===== config.mk =====
export PLATFORM = asap7
export DESIGN_NAME = gate_sensor_fsm
export DESIGN_NICKNAME = d
export VERILOG_FILES = /design/src/rtl/gate_sensor_fsm.sv
export SDC_FILE = /design/constraint.sdc
export NUM_CORES = 1
export LEC_CHECK = 0
export ABC_AREA = 1
export BUFFER_PORTS_ARGS = -buffer_cell BUFx4_ASAP7_75t_R
export CAP_MARGIN = 10
export CORE_UTILIZATION = 60
export CORNER = BC
export CTS_CLUSTER_SIZE = 40
export DETAILED_ROUTE_END_ITERATION = 12
export PLACE_DENSITY = 0.83
export SLEW_MARGIN = 10
export SYNTH_ARGS = -nofsm -noshare
export SYNTH_HDL_FRONTEND = slang
export SYNTH_SLANG_ARGS = --single-unit

===== constraint.sdc =====
# times in ps, capacitances in fF
create_clock -name clk -period 299 [get_ports clk]
set_input_delay 44.85 -clock clk [delete_from_list [all_inputs] [get_ports clk]]
set_output_delay 44.85 -clock clk [all_outputs]
set_load 3 [all_outputs]

===== src/rtl/gate_sensor_fsm.sv =====
// Vehicle access gate front end: synchronises and debounces two beam sensors,
// tracks passage direction and issues registered enter/exit/denied/fault pulses.
//   clk, reset              : clock, asynchronous active-high reset
//   sens_out, sens_in       : raw outer / inner beams (1 = broken), async to clk
//   lot_full                : 1 = no free space, checked only when an entry starts
//   cor_enter, cor_exit     : one-cycle pulses per completed passage
//   gate_open               : barrier raise, high while a passage is in progress
//   denied, fault           : one-cycle pulses on refused entry / passage timeout
module gate_sensor_fsm #(
  parameter int unsigned DEB_CYCLES = 4,
  parameter int unsigned TIMEOUT    = 1000
) (
  input  logic clk,
  input  logic reset,
  input  logic sens_out,
  input  logic sens_in,
  input  logic lot_full,
  output logic cor_enter,
  output logic cor_exit,
  output logic gate_open,
  output logic denied,
  output logic fault
);

  localparam int unsigned DW = (DEB_CYCLES < 2) ? 1 : $clog2(DEB_CYCLES);
  localparam int unsigned TW = $clog2(TIMEOUT);
  localparam logic [DW-1:0] DEB_LAST = DW'(DEB_CYCLES - 1);
  localparam logic [TW-1:0] TO_LAST  = TW'(TIMEOUT - 2);

  typedef enum logic [2:0] {
    IDLE, E1, E2, E3, X1, X2, X3, WAIT_CLR
  } state_t;

  logic [1:0] raw;
  logic [1:0] deb;
  logic       a;
  logic       b;

  assign raw = {sens_out, sens_in};
  assign a   = deb[1];
  assign b   = deb[0];

  for (genvar g = 0; g < 2; g++) begin : g_deb
    logic          s1;
    logic          s2;
    logic          d;
    logic [DW-1:0] cnt;

    always_ff @(posedge clk or posedge reset) begin
      if (reset) begin
        s1  <= 1'b0;
        s2  <= 1'b0;
        d   <= 1'b0;
        cnt <= '0;
      end else begin
        s1 <= raw[g];
        s2 <= s1;
        if (s2 == d) begin
          cnt <= '0;
        end else if (cnt == DEB_LAST) begin
          d   <= s2;
          cnt <= '0;
        end else begin
          cnt <= cnt + 1'b1;
        end
      end
    end

    assign deb[g] = d;
  end

  state_t        state, state_nxt;
  logic [TW-1:0] tcnt, tcnt_nxt;
  logic          enter_nxt, exit_nxt, denied_nxt, fault_nxt;

  always_comb begin
    state_nxt  = state;
    tcnt_nxt   = '0;
    enter_nxt  = 1'b0;
    exit_nxt   = 1'b0;
    denied_nxt = 1'b0;
    fault_nxt  = 1'b0;
    case (state)
      IDLE: begin
        if (a && !b) begin
          if (lot_full) begin
            state_nxt  = WAIT_CLR;
            denied_nxt = 1'b1;
          end else begin
            state_nxt = E1;
          end
        end else if (!a && b) begin
          state_nxt = X1;
        end else if (a && b) begin
          state_nxt = WAIT_CLR;
        end
      end
      E1: case ({a, b})
        2'b11:   state_nxt = E2;
        2'b00:   state_nxt = IDLE;
        2'b01:   state_nxt = WAIT_CLR;
        default: ;
      endcase
      E2: case ({a, b})
        2'b01:   state_nxt = E3;
        2'b10:   state_nxt = E1;
        2'b00:   state_nxt = IDLE;
        default: ;
      endcase
      E3: case ({a, b})
        2'b00: begin
          state_nxt = IDLE;
          enter_nxt = 1'b1;
        end
        2'b11:   state_nxt = E2;
        2'b10:   state_nxt = WAIT_CLR;
        default: ;
      endcase
      X1: case ({a, b})
        2'b11:   state_nxt = X2;
        2'b00:   state_nxt = IDLE;
        2'b10:   state_nxt = WAIT_CLR;
        default: ;
      endcase
      X2: case ({a, b})
        2'b10:   state_nxt = X3;
        2'b01:   state_nxt = X1;
        2'b00:   state_nxt = IDLE;
        default: ;
      endcase
      X3: case ({a, b})
        2'b00: begin
          state_nxt = IDLE;
          exit_nxt  = 1'b1;
        end
        2'b11:   state_nxt = X2;
        2'b01:   state_nxt = WAIT_CLR;
        default: ;
      endcase
      WAIT_CLR: if (!a && !b) state_nxt = IDLE;
      default:  state_nxt = IDLE;
    endcase

    // Timeout only where no transition was taken, so it never collides with a completion pulse.
    if ((state inside {E1, E2, E3, X1, X2, X3}) && (state_nxt == state)) begin
      if (tcnt == TO_LAST) begin
        state_nxt = WAIT_CLR;
        fault_nxt = 1'b1;
      end else begin
        tcnt_nxt = tcnt + 1'b1;
      end
    end
  end

  always_ff @(posedge clk or posedge reset) begin
    if (reset) begin
      state     <= IDLE;
      tcnt      <= '0;
      cor_enter <= 1'b0;
      cor_exit  <= 1'b0;
      gate_open <= 1'b0;
      denied    <= 1'b0;
      fault     <= 1'b0;
    end else begin
      state     <= state_nxt;
      tcnt      <= tcnt_nxt;
      cor_enter <= enter_nxt;
      cor_exit  <= exit_nxt;
      gate_open <= state_nxt inside {E1, E2, E3, X1, X2, X3};
      denied    <= denied_nxt;
      fault     <= fault_nxt;
    end
  end

endmodule


==> results of run 1 <==
## cell families after synthesis
| kind of cell | Yosys count | share of synthesized area [%] |
|---|---|---|
| AOI/OAI and AO/OA | 30 | 12.7 |
| xor gates and xnor gates | 5 | 3.07 |
| buffers and inverters | 48 | 10.7 |
| DFF | 28 | 40.6 |
| other | 1 | 0.167 |
| and+or+nand+nor | 84 | 32.8 |
## sequential cells by signal (all words and copies together) (netlist names)
name       cells
g_deb.s2       2
b              1
g_deb.s1       2
denied         1
tcnt          10
fault          1
gate_open      1
a              1
g_deb.cnt      4
cor_enter      1
cor_exit       1
state          3
## stage by stage
| stage | cells | worst slack (ps) | power, mW |
|---|---|---|---|
| final | 279 | 38.9 | 0.715 |
| after global routing | 279 | 27.4 | 0.744 |
| after CTS | 279 | 38.6 | 0.718 |
| after detailed placement | 275 | 45.3 | 0.660 |
| after global placement | 275 | 47.0 | 0.658 |
| after floorplan | 223 | 83.2 | 0.639 |
## final timing paths
check | from | end | slack [ps] | cells past startpoint
worst max-delay path | state[0] | tcnt[1] | 39 | 8
worst min-delay path | sens_in | g_deb[0].s1 | 5 | 1
worst max register to register | state[0] | tcnt[1] | 39 | 8
worst min register to register | g_deb[0].s1 | g_deb[0].s2 | 32 | 1
max in group asynchronous | reset | tcnt[1] | 220 | 2
min in group asynchronous | reset | g_deb[0].cnt[0] | 48 | 2
## final cells by class
class	instances	area (um2)
Tie cell	28	1.22
Inverter	42	2.01
Clock inverter	1	0.0729
Clock buffer	3	0.219
Fill cell	244	13.1
Multi-Input combinational cell	119	12.7
Tap cell	48	1.40
Timing Repair Buffer	10	1.01
Sequential cell	28	10.6
## critical path, cell delays in order, from the launching register on
cell	delay, ps
DFFASRHQNx1	82
NOR2x1	30
NAND2x1	15
AOI21x1	16
NOR3x1	24
AOI21x1	13
NOR2x2	18
AND3x4	26
AND3x2	21
## report_power, final
| part | internal, mW | switching [mW] | total [mW] |
|---|---|---|---|
| registers | 0.145 | 0.0557 | 0.201 |
| logic | 0.178 | 0.277 | 0.455 |
| clock network | 0.0159 | 0.0436 | 0.0595 |
| total | 0.339 | 0.376 | 0.715 |
## routing by layer
metal	track usage, %	up-vias	part of all wire, %
M1	-	650	-
M2	13.9	874	41
M3	13.4	56	52
M4	1.43	10	4.8
M5	2.07	0	2.5
M6	0	0	0
M7	0	-	0
## placed cells by master, fill, tap and decap left out, drive strengths merged, types with 5 or more instances in the layout
master and count:
AND2 7, AND3 21, AO21 5, AOI21 12, BUF 13, DFFASRHQN 28, INV 43, NAND2 19
NAND3 5, NOR2 22, OAI21 10, TIEHI 28
==> impl_metrics.toml, run 1 <==
[setup_path]
crit_path_end_kind = "flop"
critPathKind = "reg -> reg"
required_ps = 325
critPathMaxFanout = 10
startpoint_type = "flop"
crit_arrival_ps = 286

[global_route]
grt_pass1_wl_um = 621
grt_pass1_vias = 1491
track_usage_pct = 6.37
grt_overflow = 0
grt_max_degree = 29

[timing]
finalSetupTns_ps = 0
finalSetupViolations = 0
drv_slew = 0
fin_crit_sh_pct = 87.0
clock_skew_ps = 4.07
rsz0062_at_grt = "no"
layout_min_cycle_time_ps = 260
max_freq_mhz = 3840
hold_slack_ps = 5.35
max_slew.worst_pin.slew_ps = 170
hold_viol = 0
slew_headroom_pct = 46.8

[logic_synthesis]
synthFlopType = "DFFASRHQNx1"
synth_area_leader_cell = "DFFASRHQNx1"
netlist_area_um2 = 26.1
yosysUniqueCellTypes = 30
synth_top_area_share_pct = 40.6
ys_seq_area_share_pct = 40.6
synthTopCellsByCount = "36 x INVx1, 28 x DFFASRHQNx1, 20 x NOR2x1, 18 x NAND2x1, 15 x AND3x1"
async_flop_share_pct = 100
synth_cells = 196
synth.avg_cell_area_um2 = 0.133
synthTopCellsByArea = "DFFASRHQNx1 41%, NOR2x1 6.7%, INVx1 6.0%"
yosys_warnings = 1
synth-seq-cells = 28
synthMostInstantiatedCell = "INVx1"

[cells_and_area]
stdcell_area_um2 = 29.2
finalNetCount = 237
antenna_cells = 0
area_delta_synth_final_pct = 11.9
drive_gt1_share_pct = 20.3
fin_util_pct = 69.1

[clocking]
clk_pin_slew_ps = 35
ctsHoldBuffers = 0
cts_buffers = 3
clkLatencyLatePin_ps = 39
postCtsSetupBuffers = 0
cts_tree = "built"
cts_sinks = 28
cts_buffer_depth = 2
cts_root_buf = "BUFx2"
cts_resized = 0
h-tree-depth = 1

[route]
dr_wl_m4_um = 17
drc = 0
wl_um = 356
m2_length_um = 145
routed-wl-m3_um = 184
wl_per_cell_um = 1.28
antenna_left = 0
dr.pass1.iters = 2
vias = 1590
drt_iter0_markers = 20
via_per_inst = 5.70

[power]
p_leak_nw = 13.5
pwr_density_cell_nw_per_um2 = 24500
vdd_ir_drop_max_v = 0.00552

[die]
die_h_um = 8.60
core_area_um2 = 42.3
rows = 24
start_util_pct = 61.7
die_width_um = 8.60
ioPinCount = 10
die_area_um2 = 74.0

[hold_path]
hold_class = "in -> reg"

[placement]
port_buffers = 9
gp_congestion = 0.498
place_area_um2 = 29.0
dp_hpwl_um = 285

[run_status]
status = "completed"

[job]
max_cap_violations = 0
(Power assumes the default switching activity.)
==> run 2: changes to the inputs <==
--- a/config.mk
+++ b/config.mk
@@ -13,6 +13,7 @@
 export CTS_CLUSTER_SIZE = 40
 export DETAILED_ROUTE_END_ITERATION = 12
 export PLACE_DENSITY = 0.83
+export REMOVE_ABC_BUFFERS = 1
 export SLEW_MARGIN = 10
 export SYNTH_ARGS = -nofsm -noshare
 export SYNTH_HDL_FRONTEND = slang
==> run 2 against run 1 <==
  * Flip-flop and latch count unchanged
  * First-iteration DRC count rose to 3.4 times the previous value
  * Maximum frequency up 1.3%
  * Critical path depth unchanged
  * Routed wire length up 2.5%
  * Sequential share of layout area unchanged
  * Hold slack better by 0.14 ps
  * Worst setup slack better by 3.3 ps
  * Utilization unchanged
  * Die area unchanged
  * Critical path type unchanged
  * Critical endpoint unchanged
  * Largest power group unchanged
  * Highest routed layer unchanged
==> impl_metrics.toml, run 2 (synthesis results as in run 1) <==
[timing]
finalSetupTns_ps = 0
slew_headroom_pct = 47.3
hold_slack_ps = 5.49
layout_min_cycle_time_ps = 257
fin_crit_sh_pct = 85.9
max_slew.worst_pin.slew_ps = 169
setup_ws_ps = 42.2
hold_viol = 0
max_freq_mhz = 3890
finalSetupViolations = 0
clock_skew_ps = 3.70
rsz0062_at_grt = "no"
drv_slew = 0

[power]
pwr_density_cell_nw_per_um2 = 24500
p_leak_nw = 13.5
vdd_ir_drop_max_v = 0.00435
power.total_mw = 0.717

[route]
antenna_left = 0
drt_iter0_markers = 68
m2_length_um = 141
wl_per_cell_um = 1.31
drc = 0
routed-wl-m3_um = 187
via_per_inst = 5.78
wl_um = 365
vias = 1612
dr_wl_m4_um = 26
dr.pass1.iters = 2

[cells_and_area]
stdcell_area_um2 = 29.2
fin_util_pct = 69.1
final_cell_mix = "36 x INVx1, 28 x DFFASRHQNx1, 28 x TIEHIx1"
reg_top3 = "tcnt (10), g_deb.cnt (4), state (3)"
largest-register = "tcnt"
antenna_cells = 0
finalNetCount = 237
layout_commonest_cell = "INVx1"
largest_reg_flops = 10
drive_gt1_share_pct = 20.3
finalNonFillerCells = 279
area_delta_synth_final_pct = 11.9

[placement]
gp_congestion = 0.504
dp_hpwl_um = 298
dp_slack_ps = 46.0
place_inst = 275
port_buffers = 9
place_area_um2 = 29.0

[setup_path]
required_ps = 328
critPathKind = "reg -> reg"
crit_path_end_kind = "flop"
startpoint_type = "flop"
crit_arrival_ps = 285
critPathMaxFanout = 8

[clocking]
cts_resized = 0
clkLatencyLatePin_ps = 38
cts_sinks = 28
clk_pin_slew_ps = 34
ctsHoldBuffers = 0
h-tree-depth = 1
postCtsSetupBuffers = 0
cts_buffer_depth = 2
cts_root_buf = "BUFx2"
cts_tree = "built"
cts_buffers = 3

[die]
core_area_um2 = 42.3
ioPinCount = 10
die_area_um2 = 74.0
die_width_um = 8.60
start_util_pct = 61.7
rows = 24
die_h_um = 8.60

[global_route]
track_usage_pct = 6.62
grt_pass1_vias = 1491
grt_overflow = 0
grt_max_degree = 29
grt_pass1_wl_um = 640

[job]
max_cap_violations = 0

[hold_path]
hold_class = "in -> reg"

[run_status]
status = "completed"
[run 2: cell counts in the layout (fill, tap and decap cells not counted)]
Identical to the previous run, type by type.
[run 2: layer usage]
layer / GRT usage [%] / share of wire [%] / up-vias
M1: - / - / 650
M2: 15.1 / 39 / 884
M3: 13.2 / 51 / 69
M4: 1.65 / 7.1 / 9
M5: 2.24 / 2.5 / 0
M6: 0 / 0 / 0
M7: 0 / 0 / -
[run 2: area by class of cell]
| cell class | instances | area (um2) |
|---|---|---|
| Timing Repair Buffer | 10 | 1.01 |
| Inverter | 42 | 2.01 |
| Tap cell | 48 | 1.40 |
| Clock inverter | 1 | 0.0729 |
| Tie cell | 28 | 1.22 |
| Multi-Input combinational cell | 119 | 12.7 |
| Sequential cell | 28 | 10.6 |
| Fill cell | 234 | 13.1 |
| Clock buffer | 3 | 0.219 |
[run 2: worst max-delay path, cell delays in order, from the launching register on]
cell and delay (ps):
DFFASRHQNx1 78, NOR2x1 29, NAND2x1 15, AOI21x1 16, NOR3x1 26, AOI21x1 14
NOR2x2 18, AND3x4 26, AND3x2 21
[run 2: final timing paths]
path / startpoint / end / slack (ps) / cells after the start
worst min register to register: g_deb[1].s1 / g_deb[1].s2 / 32 / 1
worst max-delay path: state[0] / tcnt[1] / 42 / 8
min in group asynchronous: reset / g_deb[1].cnt[0] / 47 / 2
max in group asynchronous: reset / state[0] / 222 / 2
worst min-delay path: sens_out / g_deb[1].s1 / 5 / 1
worst max register to register: state[0] / tcnt[1] / 42 / 8
[run 2: report_power, final]
part	internal [mW]	total (mW)	switching [mW]
combinational	0.178	0.460	0.283
sequential	0.145	0.199	0.0535
clock	0.0159	0.0583	0.0424
total	0.338	0.717	0.379
